## src/rtl/flop_pkg.sv

```systemverilog
// flop_pkg: shared FP16 accumulate types
// Operand layout, widths and FSM encoding
package flop_pkg;

  localparam int EXP_W = 5;
  localparam int MAN_W = 10;
  localparam int GRD_W = 3;
  localparam int BIAS  = 15;

  localparam logic [14:0] MAX_MAG = 15'h7FFF;

  typedef enum logic [1:0] {
    IDLE,
    ALIGN,
    ADD,
    NORM
  } state_t;

  typedef struct packed {
    logic             sign;
    logic [EXP_W-1:0] exp;
    logic [MAN_W-1:0] man;
  } operand_t;

endpackage

```

## src/rtl/flop_lzc.sv

```systemverilog
// flop_lzc: leading-zero counter
// All-zero input reports W
module flop_lzc #(
  parameter int W  = 14,
  parameter int CW = 4
) (
  input  logic [W-1:0]  din,
  output logic [CW-1:0] cnt
);

  // highest set bit wins; scanning upward lets it overwrite
  always_comb begin
    cnt = CW'(W);
    for (int i = 0; i < W; i++) begin
      if (din[i]) cnt = CW'(W - 1 - i);
    end
  end

endmodule

```

## src/rtl/flop_acc.sv

```systemverilog
// flop_acc: sequential FP16 accumulator
// align / add / normalize, truncating
module flop_acc #(
  parameter int EXP_W = flop_pkg::EXP_W,
  parameter int MAN_W = flop_pkg::MAN_W,
  parameter int GRD_W = flop_pkg::GRD_W
) (
  input  logic                   clk,
  input  logic                   rst,
  input  logic                   acc_clr,
  input  logic                   in_valid,
  output logic                   in_ready,
  input  logic                   in_sign,
  input  logic [EXP_W-1:0]       in_exp,
  input  logic [MAN_W-1:0]       in_man,
  output logic [EXP_W+MAN_W:0]   acc_out,
  output logic                   sum_valid,
  output logic                   ovf
);

  import flop_pkg::*;

  localparam int SIG_W = MAN_W + GRD_W + 1;
  localparam int SUM_W = SIG_W + 1;
  localparam int MAG_W = EXP_W + MAN_W;
  localparam int CNT_W = $clog2(SIG_W + 1);
  localparam int XW    = EXP_W + 2;

  localparam logic signed [XW-1:0] EXP_TOP =
    XW'((1 << EXP_W) - 1);
  localparam logic signed [XW-1:0] EXP_ONE = XW'(1);

  state_t           state;
  operand_t         op_q;
  logic             big_sign_q;
  logic             sub_q;
  logic [EXP_W-1:0] big_exp_q;
  logic [SIG_W-1:0] big_sig_q;
  logic [SIG_W-1:0] sml_sig_q;
  logic [SUM_W-1:0] sum_q;

  logic             a_sign;
  logic [EXP_W-1:0] a_exp;
  logic [MAN_W-1:0] a_man;
  logic [MAG_W-1:0] a_key;
  logic [MAG_W-1:0] b_key;
  logic             b_big;

  logic             l_sign;
  logic [EXP_W-1:0] l_exp;
  logic [EXP_W-1:0] s_exp;
  logic [EXP_W-1:0] shamt;
  logic [SIG_W-1:0] l_sig;
  logic [SIG_W-1:0] s_sig;
  logic [SIG_W-1:0] s_aln;

  logic [CNT_W-1:0]       lz;
  logic [MAN_W-1:0]       n_man;
  logic signed [XW-1:0]   n_exp;

  function automatic logic [SIG_W-1:0] sig_of(
    input logic [EXP_W-1:0] e,
    input logic [MAN_W-1:0] m
  );
    return (e == '0) ? '0 : {1'b1, m, {GRD_W{1'b0}}};
  endfunction

  assign in_ready = (state == IDLE) && !acc_clr;

  assign {a_sign, a_exp, a_man} = acc_out;

  // zero compares below every normal value
  assign a_key = (a_exp == '0) ? '0 : {a_exp, a_man};
  assign b_key = (op_q.exp == '0) ? '0
               : {op_q.exp, op_q.man};
  assign b_big = b_key > a_key;

  // order by magnitude and align the smaller
  always_comb begin
    if (b_big) begin
      l_sign = op_q.sign;
      l_exp  = op_q.exp;
      l_sig  = sig_of(op_q.exp, op_q.man);
      s_exp  = a_exp;
      s_sig  = sig_of(a_exp, a_man);
    end else begin
      l_sign = a_sign;
      l_exp  = a_exp;
      l_sig  = sig_of(a_exp, a_man);
      s_exp  = op_q.exp;
      s_sig  = sig_of(op_q.exp, op_q.man);
    end
    shamt = l_exp - s_exp;
    s_aln = (int'(shamt) >= SIG_W) ? '0
          : s_sig >> shamt;
  end

  flop_lzc #(
    .W  (SIG_W),
    .CW (CNT_W)
  ) u_lzc (
    .din (sum_q[SIG_W-1:0]),
    .cnt (lz)
  );

  // renormalise; the fraction drops hidden and guard bits
  always_comb begin
    if (sum_q[SUM_W-1]) begin
      n_man = MAN_W'(sum_q >> (GRD_W + 1));
      n_exp = XW'(big_exp_q) + EXP_ONE;
    end else begin
      n_man = MAN_W'((sum_q[SIG_W-1:0] << lz) >> GRD_W);
      n_exp = XW'(big_exp_q) - XW'(lz);
    end
  end

  // control FSM plus datapath registers
  always_ff @(posedge clk) begin
    if (rst) begin
      state      <= IDLE;
      acc_out    <= '0;
      sum_valid  <= 1'b0;
      ovf        <= 1'b0;
      op_q       <= '0;
      big_sign_q <= 1'b0;
      sub_q      <= 1'b0;
      big_exp_q  <= '0;
      big_sig_q  <= '0;
      sml_sig_q  <= '0;
      sum_q      <= '0;
    end else begin
      sum_valid <= 1'b0;
      if (acc_clr) begin
        state   <= IDLE;
        acc_out <= '0;
        ovf     <= 1'b0;
      end else begin
        unique case (state)
          IDLE: begin
            if (in_valid) begin
              op_q  <= '{sign: in_sign,
                         exp:  in_exp,
                         man:  in_man};
              state <= ALIGN;
            end
          end
          ALIGN: begin
            big_sign_q <= l_sign;
            big_exp_q  <= l_exp;
            big_sig_q  <= l_sig;
            sml_sig_q  <= s_aln;
            sub_q      <= op_q.sign ^ a_sign;
            state      <= ADD;
          end
          ADD: begin
            sum_q <= sub_q
              ? {1'b0, big_sig_q} - {1'b0, sml_sig_q}
              : {1'b0, big_sig_q} + {1'b0, sml_sig_q};
            state <= NORM;
          end
          NORM: begin
            state     <= IDLE;
            sum_valid <= 1'b1;
            if (sum_q == '0) begin
              acc_out <= '0;
            end else if (n_exp > EXP_TOP) begin
              acc_out <= {big_sign_q, MAX_MAG};
              ovf     <= 1'b1;
            end else if (n_exp < EXP_ONE) begin
              acc_out <= '0;
            end else begin
              acc_out <= {big_sign_q,
                          n_exp[EXP_W-1:0],
                          n_man};
            end
          end
          default: state <= IDLE;
        endcase
      end
    end
  end

endmodule

```

## config.mk

```make
export PLATFORM = asap7
export DESIGN_NAME = flop_acc
export DESIGN_NICKNAME = d
export VERILOG_FILES = /design/src/rtl/flop_pkg.sv /design/src/rtl/flop_lzc.sv /design/src/rtl/flop_acc.sv
export SDC_FILE = /design/constraint.sdc
export NUM_CORES = 1
export LEC_CHECK = 0
export BUFFER_PORTS_ARGS = -buffer_cell BUFx2_ASAP7_75t_R
export CAP_MARGIN = 20
export CORE_ASPECT_RATIO = 0.5
export CORE_MARGIN = 1.5
export CORE_UTILIZATION = 50
export CORNER = BC
export DETAILED_ROUTE_END_ITERATION = 12
export HOLD_SLACK_MARGIN = 3.0
export PLACE_DENSITY_LB_ADDON = 0.2
export SETUP_SLACK_MARGIN = 5.0
export SYNTH_ARGS = -nofsm -noshare
export SYNTH_HDL_FRONTEND = slang
export SYNTH_SLANG_ARGS = --single-unit
```

## constraint.sdc

```tcl
# times in ps, capacitances in fF
create_clock -name clk -period 730 [get_ports clk]
set_input_delay 146 -clock clk [delete_from_list [all_inputs] [get_ports clk]]
set_output_delay 146 -clock clk [all_outputs]
set_load 0.5 [all_outputs]
```

## asap7_excerpts/config.mk

```make
# Some lines of asap7/config.mk
# A value set with ?= is a default, which the design's own settings replace.
export DONT_USE_CELLS          = *x1p*_ASAP7* *xp*_ASAP7*
export DONT_USE_CELLS          += SDF* ICG*
export IO_PLACER_H             ?= M4
export IO_PLACER_V             ?= M5
export PLACE_DENSITY ?= 0.60
export MIN_ROUTING_LAYER       ?= M2
export MIN_CLK_ROUTING_LAYER   ?= M4
export MAX_ROUTING_LAYER       ?= M7
```

## asap7_excerpts/tech.lef

```lef
# Some lines of asap7/lef/asap7_tech_1x_201209.lef
LAYER M2
  TYPE ROUTING ;
  DIRECTION HORIZONTAL ;
  WIDTH 0.018 ;
  PITCH 0.045 0.036 ;
END M2
LAYER M3
  TYPE ROUTING ;
  DIRECTION VERTICAL ;
  PITCH 0.036 ;
  WIDTH 0.018 ;
END M3
LAYER M4
  TYPE ROUTING ;
  DIRECTION HORIZONTAL ;
  PITCH 0.048 ;
  WIDTH 0.024 ;
END M4
LAYER M5
  TYPE ROUTING ;
  DIRECTION VERTICAL ;
  PITCH 0.048 ;
  WIDTH 0.024 ;
END M5
LAYER M6
  TYPE ROUTING ;
  DIRECTION HORIZONTAL ;
  PITCH 0.064 ;
  WIDTH 0.032 ;
END M6
LAYER M7
  TYPE ROUTING ;
  DIRECTION VERTICAL ;
  PITCH 0.064 ;
  WIDTH 0.032 ;
  TYPE ROUTING ;
  DIRECTION VERTICAL ;
END M7
# Some lines of asap7/lef/asap7sc7p5t_28_R_1x_220121a.lef
SITE asap7sc7p5t
  CLASS CORE ;
  SIZE 0.054 BY 0.270 ;
END asap7sc7p5t
```

## asap7_excerpts/setRC.tcl

```tcl
# Some lines of asap7/setRC.tcl
# kohm/um and fF/um, for estimates until the routed wires are extracted.
set_layer_rc -layer M2 -resistance 4.62311E-02 -capacitance 1.84542E-01
set_layer_rc -layer M3 -resistance 3.63251E-02 -capacitance 1.53955E-01
set_layer_rc -layer M4 -resistance 2.03083E-02 -capacitance 1.89434E-01
set_layer_rc -layer M5 -resistance 1.93005E-02 -capacitance 1.71593E-01
set_layer_rc -layer M6 -resistance 1.18619E-02 -capacitance 1.76146E-01
set_layer_rc -layer M7 -resistance 1.25311E-02 -capacitance 1.47030E-01
set_wire_rc -signal -resistance 3.23151E-02 -capacitance 1.73323E-01
set_wire_rc -clock -resistance 5.13971E-02 -capacitance 1.44549E-01
```

## asap7_excerpts/cells.lib

```liberty
/* Parts of the Liberty data used for synthesis and timing (excerpt, values as in the source). It
   holds, for a selection of cell families, the type with the most total area after synthesis (run
   1). Some cells of the worst setup path after synthesis (run 1) are included. Some of that path's
   arcs have their delay table, with only the index points near the path's slews and loads. Where
   several tables fit an arc's edges, the slowest sets its delay; tables that set no delay on this
   path are left out. The other tables are samples, cut to their first index points. All files have
   the units and conditions of the first. Everything else is left out. */
/* asap7/lib/NLDM/asap7sc7p5t_AO_RVT_FF_nldm_211120.lib.gz */
library (asap7sc7p5t_AO_RVT_FF_nldm_211120) {
  delay_model : table_lookup;
  capacitive_load_unit (1,ff);
  leakage_power_unit : "1pW";
  time_unit : "1ps";
  voltage_unit : "1V";
  nom_temperature : 0;
  nom_voltage : 0.77;
  operating_conditions (PVT_0P77V_0C) {
    process : 1;
    temperature : 0;
    voltage : 0.77;
  }
  cell (AO21x1_ASAP7_75t_R) {
    area : 0.08748;
    leakage_power () {
      value : 82.0151;
    }
    pin (Y) {
      direction : output;
      function : "(A1 * A2) + (B)";
    }
    pin (A1) {
      direction : input;
      capacitance : 0.620008;
      rise_capacitance : 0.620008;
      fall_capacitance : 0.611597;
    }
    pin (A2) {
      direction : input;
      capacitance : 0.634173;
      rise_capacitance : 0.634173;
      fall_capacitance : 0.634001;
    }
    pin (B) {
      direction : input;
      capacitance : 0.634463;
      rise_capacitance : 0.626818;
      fall_capacitance : 0.634463;
    }
  }
}
/* asap7/lib/NLDM/asap7sc7p5t_INVBUF_RVT_FF_nldm_220122.lib.gz */
library (asap7sc7p5t_INVBUF_RVT_FF_nldm_211120) {
  lu_table_template (delay_template_7x7_x1) {
    variable_1 : input_net_transition;
    variable_2 : total_output_net_capacitance;
  }
  cell (BUFx2_ASAP7_75t_R) {
    area : 0.0729;
    pin (Y) {
      direction : output;
      function : "A";
      timing () {
        related_pin : "A";
        timing_sense : positive_unate;
        timing_type : combinational;
        cell_rise (delay_template_7x7_x1) {
          index_1 ("20, 40");
          index_2 ("5.76, 11.52");
          values ( \
            "23.4934, 31.2509", \
            "27.2907, 35.1222" \
          );
        }
      }
    }
    pin (A) {
      direction : input;
      capacitance : 0.577042;
      rise_capacitance : 0.577042;
      fall_capacitance : 0.576706;
    }
  }
  cell (INVx1_ASAP7_75t_R) {
    area : 0.04374;
    pin (Y) {
      direction : output;
      function : "!A";
      timing () {
        related_pin : "A";
        timing_sense : negative_unate;
        timing_type : combinational;
        cell_rise (delay_template_7x7_x1) {
          index_1 ("20, 40");
          index_2 ("2.88, 5.76, 11.52");
          values ( \
            "16.0743, 23.6779, 38.7117", \
            "21.4407, 30.6086, 45.8807" \
          );
        }
      }
    }
    pin (A) {
      direction : input;
      capacitance : 0.683716;
      rise_capacitance : 0.683678;
      fall_capacitance : 0.683716;
    }
  }
}
/* asap7/lib/NLDM/asap7sc7p5t_OA_RVT_FF_nldm_211120.lib.gz */
library (asap7sc7p5t_OA_RVT_FF_nldm_211120) {
  lu_table_template (delay_template_7x7_x1) {
    variable_1 : input_net_transition;
    variable_2 : total_output_net_capacitance;
  }
  cell (OA211x2_ASAP7_75t_R) {
    area : 0.11664;
    leakage_power () {
      value : 109.87;
    }
    pin (Y) {
      direction : output;
      function : "(A1 * B * C) + (A2 * B * C)";
      timing () {
        related_pin : "A2";
        timing_sense : positive_unate;
        timing_type : combinational;
        cell_rise (delay_template_7x7_x1) {
          index_1 ("5, 10, 20");
          index_2 ("1.44, 2.88");
          values ( \
            "18.9111, 21.8162", \
            "20.1129, 22.9737", \
            "22.9453, 25.7867" \
          );
        }
      }
    }
    pin (A1) {
      direction : input;
      capacitance : 0.541166;
      rise_capacitance : 0.536639;
      fall_capacitance : 0.541166;
    }
    pin (A2) {
      direction : input;
      capacitance : 0.570419;
      rise_capacitance : 0.570067;
      fall_capacitance : 0.570419;
    }
    pin (B) {
      direction : input;
      capacitance : 0.437017;
      rise_capacitance : 0.437017;
      fall_capacitance : 0.430291;
    }
    pin (C) {
      direction : input;
      capacitance : 0.447261;
      rise_capacitance : 0.447261;
      fall_capacitance : 0.439142;
    }
  }
}
/* asap7/lib/NLDM/asap7sc7p5t_SIMPLE_RVT_FF_nldm_211120.lib.gz */
library (asap7sc7p5t_SIMPLE_RVT_FF_nldm_250407) {
  lu_table_template (delay_template_7x7) {
    variable_1 : input_net_transition;
    variable_2 : total_output_net_capacitance;
  }
  cell (MAJx2_ASAP7_75t_R) {
    area : 0.13122;
    pin (Y) {
      direction : output;
      function : "(A * B) + (A * C) + (B * C)";
      timing () {
        related_pin : "B";
        timing_sense : positive_unate;
        timing_type : combinational;
        when : "(A * !C)";
        cell_fall (delay_template_7x7) {
          index_1 ("20, 40");
          index_2 ("1.44, 2.88");
          values ( \
            "24.8985, 27.4267", \
            "30.1929, 32.8111" \
          );
        }
      }
    }
    pin (A) {
      direction : input;
      capacitance : 0.660089;
      rise_capacitance : 0.660089;
      fall_capacitance : 0.659783;
    }
    pin (B) {
      direction : input;
      capacitance : 1.2507;
      rise_capacitance : 1.23965;
      fall_capacitance : 1.2507;
    }
    pin (C) {
      direction : input;
      capacitance : 1.07706;
      rise_capacitance : 1.07451;
      fall_capacitance : 1.07706;
    }
  }
  cell (NOR2x1_ASAP7_75t_R) {
    area : 0.08748;
    pin (Y) {
      direction : output;
      function : "(!A * !B)";
      timing () {
        related_pin : "A";
        timing_sense : negative_unate;
        timing_type : combinational;
        cell_fall (delay_template_7x7) {
          index_1 ("20, 40");
          index_2 ("0.72, 1.44");
          values ( \
            "10.7685, 13.0528", \
            "13.8616, 16.8677" \
          );
        }
      }
    }
    pin (A) {
      direction : input;
      capacitance : 1.08944;
      rise_capacitance : 1.05275;
      fall_capacitance : 1.08944;
    }
    pin (B) {
      direction : input;
      capacitance : 1.10419;
      rise_capacitance : 1.10419;
      fall_capacitance : 1.10223;
    }
  }
  cell (XNOR2x2_ASAP7_75t_R) {
    area : 0.16038;
    pin (Y) {
      direction : output;
      function : "(A * B) + (!A * !B)";
      timing () {
        related_pin : "A";
        timing_sense : non_unate;
        timing_type : combinational;
        cell_rise (delay_template_7x7) {
          index_1 ("5, 10");
          index_2 ("1.44, 2.88");
          values ( \
            "20.7353, 23.0027", \
            "21.8907, 24.1635" \
          );
        }
      }
    }
    pin (A) {
      direction : input;
      capacitance : 1.08224;
      rise_capacitance : 1.07583;
      fall_capacitance : 1.08224;
    }
    pin (B) {
      direction : input;
      capacitance : 1.01434;
      rise_capacitance : 1.01434;
      fall_capacitance : 0.918217;
    }
  }
}
/* asap7/lib/NLDM/asap7sc7p5t_SEQ_RVT_FF_nldm_220123.lib */
library (asap7sc7p5t_SEQ_RVT_FF_nldm_220123) {
  power_lut_template (passive_power_template_7x1) {
    variable_1 : input_transition_time;
  }
  cell (DFFHQNx1_ASAP7_75t_R) {
    area : 0.2916;
    leakage_power () {
      value : 150.698;
    }
    pin (QN) {
      direction : output;
      function : "IQN";
    }
    pin (CLK) {
      direction : input;
      capacitance : 0.52201;
      rise_capacitance : 0.517449;
      fall_capacitance : 0.52201;
      internal_power () {
        when : "(!D * !QN)";
        fall_power (passive_power_template_7x1) {
          index_1 ("5, 10");
          values ( \
            "0.729938, 0.724046" \
          );
        }
      }
    }
    pin (D) {
      direction : input;
      capacitance : 0.62135;
      rise_capacitance : 0.62135;
      fall_capacitance : 0.619256;
    }
    ff (IQN,IQNN) {
      clocked_on : "CLK";
      next_state : "!D";
    }
  }
}
```

; ---- Cells and area after synthesis (run 1), for the excerpt's cell types
[synth_cells_by_type]
columns = cell_type, count, total_area_um2
row1 = DFFHQNx1, 83, 24.203
row2 = OA211x2, 68, 7.932
row3 = AO21x1, 64, 5.599
row4 = XNOR2x2, 32, 5.132
row5 = BUFx2, 56, 4.082
row6 = INVx1, 71, 3.106
row7 = NOR2x1, 26, 2.274
row8 = MAJx2, 14, 1.837
row9 = other types (37), 415, 47.123
row10 = total, 829, 101.287

; ---- Worst setup path after synthesis (run 1), arc by arc
; Ideal clock, no wire load.
[synth_path_start]
path_type = reg2reg
launch_clock_arrival_ps = 0.0
[synth_arcs]
columns = cell_type, pins, edges, input_slew_ps, load_cap_fF, arc_delay_ps, t_out_ps
row1 = DFFHQNx1, CLK -> QN, rise -> fall, 0.0, 3.37, 41.5, 41.5
row2 = INVx1, A -> Y, fall -> rise, 27.1, 5.60, 25.7, 67.2
row3 = BUFx2, A -> Y, rise -> rise, 37.7, 7.84, 29.7, 96.9
row4 = NOR2x1, A -> Y, rise -> fall, 26.6, 0.92, 12.5, 109.4
row5 = XNOR2x2, B -> Y, fall -> rise, 13.4, 1.65, 23.0, 132.4
row6 = FAx1, CI -> CON, rise -> fall, 9.6, 2.33, 19.1, 151.4
row7 = MAJx2, B -> Y, fall -> fall, 32.5, 1.08, 27.6, 179.0
row8 = MAJx2, C -> Y, fall -> fall, 8.3, 2.16, 21.6, 200.6
row9 = MAJx2, C -> Y, fall -> fall, 11.0, 1.08, 20.4, 221.0
row10 = MAJx2, C -> Y, fall -> fall, 8.3, 2.16, 21.6, 242.7
row11 = MAJx2, C -> Y, fall -> fall, 11.0, 1.08, 20.4, 263.1
row12 = MAJx2, C -> Y, fall -> fall, 8.3, 1.65, 20.7, 283.9
row13 = FAx1, CI -> CON, fall -> rise, 9.6, 0.68, 14.6, 298.4
row14 = INVx1, A -> Y, rise -> fall, 26.5, 1.65, 11.8, 310.2
row15 = FAx1, CI -> CON, fall -> rise, 14.3, 0.68, 16.0, 326.3
row16 = INVx1, A -> Y, rise -> fall, 26.5, 2.90, 15.8, 342.1
row17 = FAx1, CI -> CON, fall -> rise, 19.9, 1.01, 19.5, 361.6
row18 = XNOR2x2, B -> Y, rise -> fall, 30.2, 1.08, 28.4, 390.0
row19 = XNOR2x2, A -> Y, fall -> rise, 7.9, 0.57, 20.0, 410.0
row20 = OA211x2, A2 -> Y, rise -> rise, 6.4, 0.62, 17.6, 427.6
[synth_capture]
t_arrival_ps = 427.6
required_ps = 714.8
slack_ps = 287.2

==> flow_metrics.tcl, run 1 <==
set metrics [dict create \
    crit_start "op_q[11]$_SDFFE_PP0P_" \
    syn-num-nets 854 \
    coreArea_um2 195 \
    fmax_mhz 1850 \
    critPathKind "flop to flop" \
    ctsHtreeMaxLevel 3 \
    final.period_utilization_pct 73.9 \
    clk_latency_ps 53 \
    rr_endpoint "sml_sig_q[5]$_SDFFE_PP0P_" \
    grt_pass1_wl_um 3650 \
    dp_hpwl_um 1850 \
    power.leakage_nw 70.4 \
    cts_hold_buf 0 \
    cts_resized 0 \
    num_rows 36 \
    setup_viol 0 \
    wl_per_cell_um 2.75 \
    final_core_util_pct 53.3 \
    worst_r2r_startpoint "op_q[11]$_SDFFE_PP0P_" \
    drt_iter0_drc 252 \
    cts_sinks 83 \
    antennaDiodeCount 0 \
    synth_cells 829 \
    cts_max_path_buffers 2 \
    synth-main-ff-cell "DFFHQNx1" \
    yosysSeqAreaShare_pct 23.9 \
    most-common-layout-cells "DFFHQNx1, INVx1, OA211x2" \
    yosys.area.top_type "DFFHQNx1" \
    critPathCaptureType "flop" \
    grt_max_degree 46 \
    yosys_warnings 1 \
    hold_viol 0 \
    crit_fanout 27 \
    firstDrtPassIters 4 \
    fill_cells 1005 \
    clock_skew_ps 6.94 \
    synth_area_leaders "DFFHQNx1, OA211x2, AO21x1" \
    postSynthAreaPerCell_um2 0.122 \
    p_per_area_nw_per_um2 5530 \
    r2r_slack_ps 191 \
    multiInputGateArea_um2 68.7 \
    synthArstFlopShare_pct 0 \
    maxSlewHeadroom_pct 27.6 \
    worstSetupEndpoint "sml_sig_q[5]$_SDFFE_PP0P_" \
    syn2layout_area_growth_pct 2.79 \
    yosysUniqueCellTypes 45 \
    gr-usage-all-layers_pct 9.59 \
    via_per_inst 8.96 \
    grt.overflow.total 0 \
    ioPinCount 39 \
    vias 7957 \
    ir_drop_v 0.00164 \
    cp.required_ps 771 \
    grt_util_m4_pct 3.10 \
    min_path_type "flop to flop" \
    initial_core_util_pct 51.9 \
    final_common_cell "DFFHQNx1" \
    wl_um 2440 \
    path_clk_slew_ps 27 \
    ant_nets 0 \
    outcome "finished clean" \
    fin_crit_ps 539 \
    seq_area_um2 24.2 \
    dieArea_um2 302 \
    drc 0 \
    m2_usage_pct 25.3 \
    cts-buffers-inserted 9 \
    cp-start-kind "flop" \
    cts_tree "done" \
    crit_arrival_ps 580 \
    syn-cell-area_um2 101 \
    ff2ff_path_depth 13 \
    final_layout_size_suffix_gt1_share_pct 34.4 \
    fin_setup_tns_ps 0 \
    cts_setup_buffers 0 \
    totalPowerFinal_mw 0.576 \
    cts-root-buf "BUFx4" \
    portBuffers 38 \
    dieWidth_um 23.1 \
    grt_pass1_vias 6553 \
    rsz0062_at_grt "no" \
    nets 836 \
    ys_ff_latch 83 \
    drv_cap 0 \
    worst_pin_slew_ps 232 \
    synth_top_area_share_pct 23.9 \
    m3_usage_pct 16.8 \
    final-max-slew-violation-count 0 \
    busiest_layer "M2" \
    place.gp.congestion 0.609 \
    die_h_um 13.1 \
]
==> cell usage after synthesis (all sizes together) (6+ instances only) <==
library cell,n
OR2,15
AND3,50
OA211,68
OA21,38
OR4,9
BUF,67
NOR2,27
NAND2,61
OR3,52
AOI21,9
INV,71
MAJ,14
AO21,64
NOR3,7
DFFHQN,83
AOI211,27
AO211,6
XOR2,15
AND2,25
XNOR2,33
AND4,11
OAI21,16
AO32,22
==> through the flow <==
stage          hold WS, ps  worst slack, ps  cell area (um2)  std cells
2_1_floorplan         37.5              287              101        829
3_5_place_dp          40.2              207              101        872
3_3_place_gp          40.3              218              101        872
4_1_cts               40.5              205              104        888
6_report              40.8              191              104        888
5_1_grt               42.1              177              104        888
==> metal layers <==
| layer | routed length (um) | vias to the layer above |
|---|---|---|
| M7 | 0 | - |
| M4 | 344 | 54 |
| M2 | 1020 | 4313 |
| M3 | 1030 | 647 |
| M5 | 38 | 2 |
| M1 | - | 2941 |
| M6 | 2 | 0 |
==> registers in the layout, indices dropped and copies added, names as in the netlist <==
name / count
sum_valid: 1
big_exp_q: 5
state: 2
big_sign_q: 1
op_q: 16
ovf: 1
acc_out: 16
sml_sig_q: 14
sub_q: 1
sum_q: 15
big_sig_q: 11
==> worst max-delay path: stages (launching register included) <==
cell	delay, ps
DFFHQNx1	67
AND5x2	61
NOR2x2	16
OR3x1	25
AND5x1	22
AOI22x1	14
AOI211x1	104
OA211x2	59
AO21x1	23
XNOR2x2	38
OA211x2	39
AOI211x1	10
AO21x1	14
AO32x1	17
==> kinds of logic after synthesis <==
group                    synth area share [%]
AO/OA/AOI/OAI                            32.7
adder cells (fa/ha/maj)                  2.82
flip-flops                               23.9
XOR/XNOR                                 7.61
buffers and inverters                    8.28
AND/OR/NAND/NOR                          24.7
==> how the worst min path moves through the flow <==
stage	start	endpoint	slack (ps)	cells after the start
floorplan	sml_sig_q[13]$_SDFFE_PP0P_	sml_sig_q[13]$_SDFFE_PP0P_	38	1
detailed placement	sml_sig_q[13]$_SDFFE_PP0P_	sml_sig_q[13]$_SDFFE_PP0P_	40	1
global route	sml_sig_q[13]$_SDFFE_PP0P_	sml_sig_q[13]$_SDFFE_PP0P_	42	1
CTS	sml_sig_q[13]$_SDFFE_PP0P_	sml_sig_q[13]$_SDFFE_PP0P_	41	1
finish	sml_sig_q[13]$_SDFFE_PP0P_	sml_sig_q[13]$_SDFFE_PP0P_	41	1
global placement	big_sign_q$_SDFFE_PP0P_	big_sign_q$_SDFFE_PP0P_	40	1
==> power by group <==
group / internal, mW / total (mW) / switching (mW)
combinational: 0.118 / 0.239 / 0.121
sequential: 0.177 / 0.187 / 0.00952
clock: 0.0738 / 0.151 / 0.0768
==> layout make-up <==
type	instances	share of cell area, %
Multi-Input combinational cell	608	66.0
Sequential cell	83	23.2
Inverter	71	2.98
Timing Repair Buffer	38	2.66
Tap cell	72	2.02
Clock buffer	11	1.72
Clock inverter	5	1.39
No activity file was read; power rests on OpenSTA's default activity.
==> run 2, diff against run 1 <==
==> constraint.sdc (replaced) <==
# times in ps, capacitances in fF
create_clock -name clk -period 520 [get_ports clk]
set_input_delay 104 -clock clk [delete_from_list [all_inputs] [get_ports clk]]
set_output_delay 104 -clock clk [all_outputs]
set_load 0.5 [all_outputs]
==> run 2 against run 1 <==
Combinational power up 42%. Sequential power up 40%. Critical path depth up 1. Via count up 0.38%. Global-route usage about the same. Non-clock buffer count up 5.
==> flow_metrics.tcl, run 2 (synthesis results as in run 1) <==
set metrics [dict create \
    outcome "finished clean" \
    min-delay-start "sml_sig_q[13]$_SDFFE_PP0P_" \
    power.leakage_nw 70.0 \
    grt_pass1_wl_um 3650 \
    drt_iter0_drc 233 \
    fmax_mhz 2190 \
    r2r_slack_ps 63 \
    worst_r2r_startpoint "acc_out[14]$_SDFFE_PP0P_" \
    clkPwrFrac_pct 20.7 \
    nets 841 \
    worst_pin_slew_ps 204 \
    vias 7987 \
    die_h_um 13.1 \
    critPathKind "flop to flop" \
    wl_um 2430 \
    clk_latency_ps 51 \
    path_clk_slew_ps 23 \
    final_layout_size_suffix_gt1_share_pct 34.8 \
    wl_m3_um 1060 \
    ff2ff_path_depth 14 \
    crit_arrival_ps 497 \
    grt.overflow.total 0 \
    dieArea_um2 302 \
    drc 0 \
    routed.top_layer "M5" \
    pwr-share-comb_pct 44.8 \
    cp.required_ps 561 \
    p_per_area_nw_per_um2 7350 \
    grt_pass1_vias 6460 \
    dp_hpwl_um 1850 \
    grt_max_degree 46 \
    ioPinCount 39 \
    antennaDiodeCount 0 \
    holdPathStages 1 \
    portBuffers 38 \
    seq_area_um2 24.2 \
    num_rows 36 \
    firstDrtPassIters 4 \
    initial_core_util_pct 51.9 \
    p_sw_share_pct 37.9 \
    ant_nets 0 \
    final.period_utilization_pct 87.8 \
    syn2layout_area_growth_pct 1.87 \
    cp-start-kind "flop" \
    clock_skew_ps 4.73 \
    rr_endpoint "sml_sig_q[3]$_SDFFE_PP0P_" \
    p_seq_share_pct 34.6 \
    setup_viol 0 \
    wl_per_cell_um 2.72 \
    maxSlewHeadroom_pct 36.3 \
    cts_setup_buffers 0 \
    totalPowerFinal_mw 0.758 \
    cts_max_path_buffers 2 \
    cts_sinks 83 \
    ir_drop_v 0.00229 \
    reg_top3 "acc_out: 16 flops, op_q: 16 flops, sum_q: 15 flops" \
    fin_crit_ps 457 \
    ctsHtreeMaxLevel 3 \
    cts-buffers-inserted 9 \
    cts_resized 0 \
    dieWidth_um 23.1 \
    via_per_inst 8.94 \
    most-common-layout-cells "DFFHQNx1, INVx1, OA211x2" \
    final-max-slew-violation-count 0 \
    p_int_mw 0.471 \
    cts_tree "done" \
    drt-m2-wl_um 1030 \
    fill_cells 1038 \
    cts_hold_buf 0 \
    whs_endpoint "sml_sig_q[13]$_SDFFE_PP0P_" \
    place.gp.congestion 0.587 \
    netSwitchingPower_mw 0.287 \
    cts-root-buf "BUFx4" \
    wl_m4_um 306 \
    gr-usage-all-layers_pct 9.60 \
    crit_fanout 29 \
    critPathCaptureType "flop" \
    multiInputGateArea_um2 68.7 \
    min_path_type "flop to flop" \
    rsz0062_at_grt "no" \
    fin_setup_tns_ps 0 \
    drv_cap 0 \
    hold_viol 0 \
    final_common_cell "DFFHQNx1" \
    coreArea_um2 195 \
]
==> run 2: worst max path at each step <==
stage	from	end
6_report	acc_out[14]$_SDFFE_PP0P_	sml_sig_q[3]$_SDFFE_PP0P_
5_1_grt	acc_out[14]$_SDFFE_PP0P_	sml_sig_q[3]$_SDFFE_PP0P_
4_1_cts	acc_out[14]$_SDFFE_PP0P_	sml_sig_q[3]$_SDFFE_PP0P_
3_5_place_dp	acc_out[14]$_SDFFE_PP0P_	sml_sig_q[0]$_SDFFE_PP0P_
3_3_place_gp	acc_out[14]$_SDFFE_PP0P_	sml_sig_q[0]$_SDFFE_PP0P_
2_1_floorplan	sub_q$_SDFFE_PP0P_	sum_q[13]$_SDFFE_PP0P_
==> run 2: power groups by stage <==
| stage | Combinational, mW | Clock (mW) | Sequential, mW |
|---|---|---|---|
| finish | 0.339 | 0.157 | 0.262 |
| global route | 0.352 | 0.164 | 0.263 |
| CTS | 0.338 | 0.157 | 0.262 |
| detailed placement | 0.337 | 0 | 0.272 |
| global placement | 0.335 | 0 | 0.272 |
| floorplan | 0.321 | 0 | 0.265 |
==> run 2: layer usage <==
metal / global-route usage, % / vias up
M7: 0 / -
M6: 0 / 0
M5: 1.42 / 0
M4: 2.61 / 49
M3: 16.9 / 574
M2: 25.6 / 4412
M1: - / 2952
==> run 2: cell type report <==
type | count | area share [%]
clock buffers | 9 | 0.890
well taps | 72 | 2.03
multi-input cells | 608 | 66.6
flip-flops and latches | 83 | 23.5
repair buffers | 43 | 3.11
inverters | 71 | 3.01
clock inverters | 7 | 0.918
==> run 2: worst max-delay path, cell delays in order (launching register included) <==
cell and delay (ps):
DFFHQNx1 60, AND5x2 64, NOR3x1 31, OR4x1 34, OA22x2 22, AND2x2 16
AO211x2 30, BUFx3 31, OR3x1 29, AND3x1 16, OR3x1 25, OA211x2 29
AOI211x1 10, AO21x1 13, AO32x1 17
==> run 2: metrics by stage <==
| step | util [%] | worst slack, ps | cell area (um2) | instances | hold WS (ps) |
|---|---|---|---|---|---|
| CTS | 52.8 | 71.2 | 103 | 893 | 40.0 |
| finish | 52.8 | 63.3 | 103 | 893 | 40.0 |
| global placement | 51.9 | 75.6 | 101 | 877 | 39.1 |
| detailed placement | 51.9 | 71.1 | 101 | 877 | 39.7 |
| global route | 52.8 | 51.8 | 103 | 893 | 40.6 |
| floorplan | - | 77.2 | 101 | 829 | 37.5 |
==> run 3, diff against run 2 <==
--- a/config.mk
+++ b/config.mk
@@ -5,13 +5,13 @@
 export SDC_FILE = /design/constraint.sdc
 export NUM_CORES = 1
 export LEC_CHECK = 0
-export BUFFER_PORTS_ARGS = -buffer_cell BUFx2_ASAP7_75t_R
 export CAP_MARGIN = 20
 export CORE_ASPECT_RATIO = 0.5
 export CORE_MARGIN = 1.5
 export CORE_UTILIZATION = 50
 export CORNER = BC
 export DETAILED_ROUTE_END_ITERATION = 12
+export DONT_BUFFER_PORTS = 1
 export HOLD_SLACK_MARGIN = 3.0
 export PLACE_DENSITY_LB_ADDON = 0.2
 export SETUP_SLACK_MARGIN = 5.0
==> run 3 against run 2 <==
Critical path depth unchanged. Wire length increased by 0.90%. Die area did not move. Sequential share of layout area is 0.45 points higher. Highest routed layer is now M6. Cell count is 4.3% lower. Clock skew increased by 0.14 ps. Fmax decreased by 1.0%. Setup slack lost 4.6 ps. Cell area fell by 1.9%. Via count fell by 2.3%. Sequential power about the same. Flip-flop and latch count unchanged.
==> flow_metrics.tcl, run 3 (synthesis results as in run 1) <==
set metrics [dict create \
    maxSlewHeadroom_pct 28.7 \
    num_rows 36 \
    worstSetupEndpoint "sml_sig_q[3]$_SDFFE_PP0P_" \
    cts_hold_buf 0 \
    min_path_type "flop to flop" \
    placed_area_um2 98.5 \
    dieArea_um2 302 \
    ant_nets 0 \
    fin_setup_tns_ps 0 \
    most-common-layout-cells "DFFHQNx1, INVx1, OA211x2" \
    reg_top3 "acc_out: 16 flops, op_q: 16 flops, sum_q: 15 flops" \
    ir_drop_v 0.00212 \
    gr-usage-all-layers_pct 9.66 \
    hold_viol 0 \
    worst_r2r_startpoint "acc_out[14]$_SDFFE_PP0P_" \
    ff2ff_path_depth 14 \
    cts_resized 0 \
    cts_sinks 83 \
    drt_iter0_drc 235 \
    firstDrtPassIters 6 \
    critPathCaptureType "flop" \
    cts_tree "done" \
    drv_cap 0 \
    grt_max_degree 46 \
    crit_start "acc_out[14]$_SDFFE_PP0P_" \
    cp-start-kind "flop" \
    rsz0062_at_grt "no" \
    p_per_area_nw_per_um2 7730 \
    design_area_um2 101 \
    totalPowerFinal_mw 0.783 \
    dp_hpwl_um 1840 \
    rr_endpoint "sml_sig_q[3]$_SDFFE_PP0P_" \
    worst_pin_slew_ps 228 \
    final.period_utilization_pct 88.7 \
    clk_latency_ps 51 \
    setup_viol 0 \
    portBuffers 0 \
    grt_pass1_vias 6494 \
    cts_setup_buffers 0 \
    power.leakage_nw 68.4 \
    wl_um 2450 \
    antennaDiodeCount 0 \
    grt.overflow.total 0 \
    cts_max_path_buffers 2 \
    place.gp.congestion 0.596 \
    final_layout_size_suffix_gt1_share_pct 31.7 \
    via_per_inst 9.12 \
    path_clk_slew_ps 23 \
    syn2layout_area_growth_pct -0.0286 \
    ctsHtreeMaxLevel 3 \
    dieWidth_um 23.1 \
    clock_skew_ps 4.87 \
    ioPinCount 39 \
    final-max-slew-violation-count 0 \
    cts-buffers-inserted 9 \
    outcome "finished clean" \
    worst_hold_slack_ps 41.4 \
    vias 7800 \
    crit_arrival_ps 502 \
    grt_pass1_wl_um 3690 \
    cp.required_ps 561 \
    critPathKind "flop to flop" \
    final_common_cell "DFFHQNx1" \
    nets 803 \
    fmax_mhz 2170 \
    r2r_slack_ps 59 \
    wl_per_cell_um 2.87 \
    fin_crit_ps 461 \
    coreArea_um2 195 \
    cts-root-buf "BUFx4" \
    drc 0 \
    initial_core_util_pct 51.9 \
    die_h_um 13.1 \
    crit_fanout 29 \
]
run 3: metal layers:
| layer | track usage (%) | wire (um) | up-vias | share of wire [%] |
|---|---|---|---|---|
| M1 | - | - | 2876 | - |
| M2 | 25.8 | 1050 | 4248 | 43 |
| M3 | 17.1 | 1050 | 629 | 43 |
| M4 | 2.70 | 318 | 45 | 13 |
| M5 | 1.33 | 33 | 2 | 1.3 |
| M6 | 0 | 1 | 0 | 0.041 |
| M7 | 0 | 0 | - | 0 |
run 3: cell type report:
type | count | area, um2
Fill cell | 1000 | 94.0
Tap cell | 72 | 2.10
Multi-Input combinational cell | 608 | 68.7
Inverter | 71 | 3.11
Sequential cell | 83 | 24.2
Timing Repair Buffer | 5 | 0.437
Clock inverter | 6 | 1.36
Clock buffer | 10 | 1.36
run 3: critical path, cell delays in order (launching register included):
cell	delay, ps
DFFHQNx1	60
AND5x2	67
NOR3x1	31
OR4x1	34
OA22x2	22
AND2x2	16
AO211x2	31
BUFx3	33
OR3x1	29
AND3x1	15
OR3x1	25
OA211x2	29
AOI211x1	11
AO21x1	14
AO32x1	17
run 3: through the flow:
| stage | cells | setup slack (ps) | util (%) |
|---|---|---|---|
| after floorplan | 829 | 77.2 | - |
| after global routing | 855 | 53.0 | 51.9 |
| final | 855 | 58.7 | 51.9 |
| after detailed placement | 839 | 68.9 | 50.5 |
| after CTS | 855 | 70.6 | 51.9 |
| after global placement | 839 | 74.6 | 50.5 |
run 3: worst min path at each step:
stage | from | slack [ps] | cells past startpoint | to
global placement | sml_sig_q[13]$_SDFFE_PP0P_ | 40 | 1 | sml_sig_q[13]$_SDFFE_PP0P_
floorplan | sml_sig_q[13]$_SDFFE_PP0P_ | 38 | 1 | sml_sig_q[13]$_SDFFE_PP0P_
CTS | sml_sig_q[13]$_SDFFE_PP0P_ | 40 | 1 | sml_sig_q[13]$_SDFFE_PP0P_
finish | big_sign_q$_SDFFE_PP0P_ | 41 | 1 | big_sign_q$_SDFFE_PP0P_
global route | sml_sig_q[13]$_SDFFE_PP0P_ | 42 | 1 | sml_sig_q[13]$_SDFFE_PP0P_
detailed placement | sml_sig_q[13]$_SDFFE_PP0P_ | 40 | 1 | sml_sig_q[13]$_SDFFE_PP0P_
run 3: where the power goes:
group	switching (mW)	total [mW]	internal, mW
Clock	0.108	0.187	0.0793
Combinational	0.169	0.334	0.165
Sequential	0.0132	0.262	0.249
Total	0.289	0.783	0.493
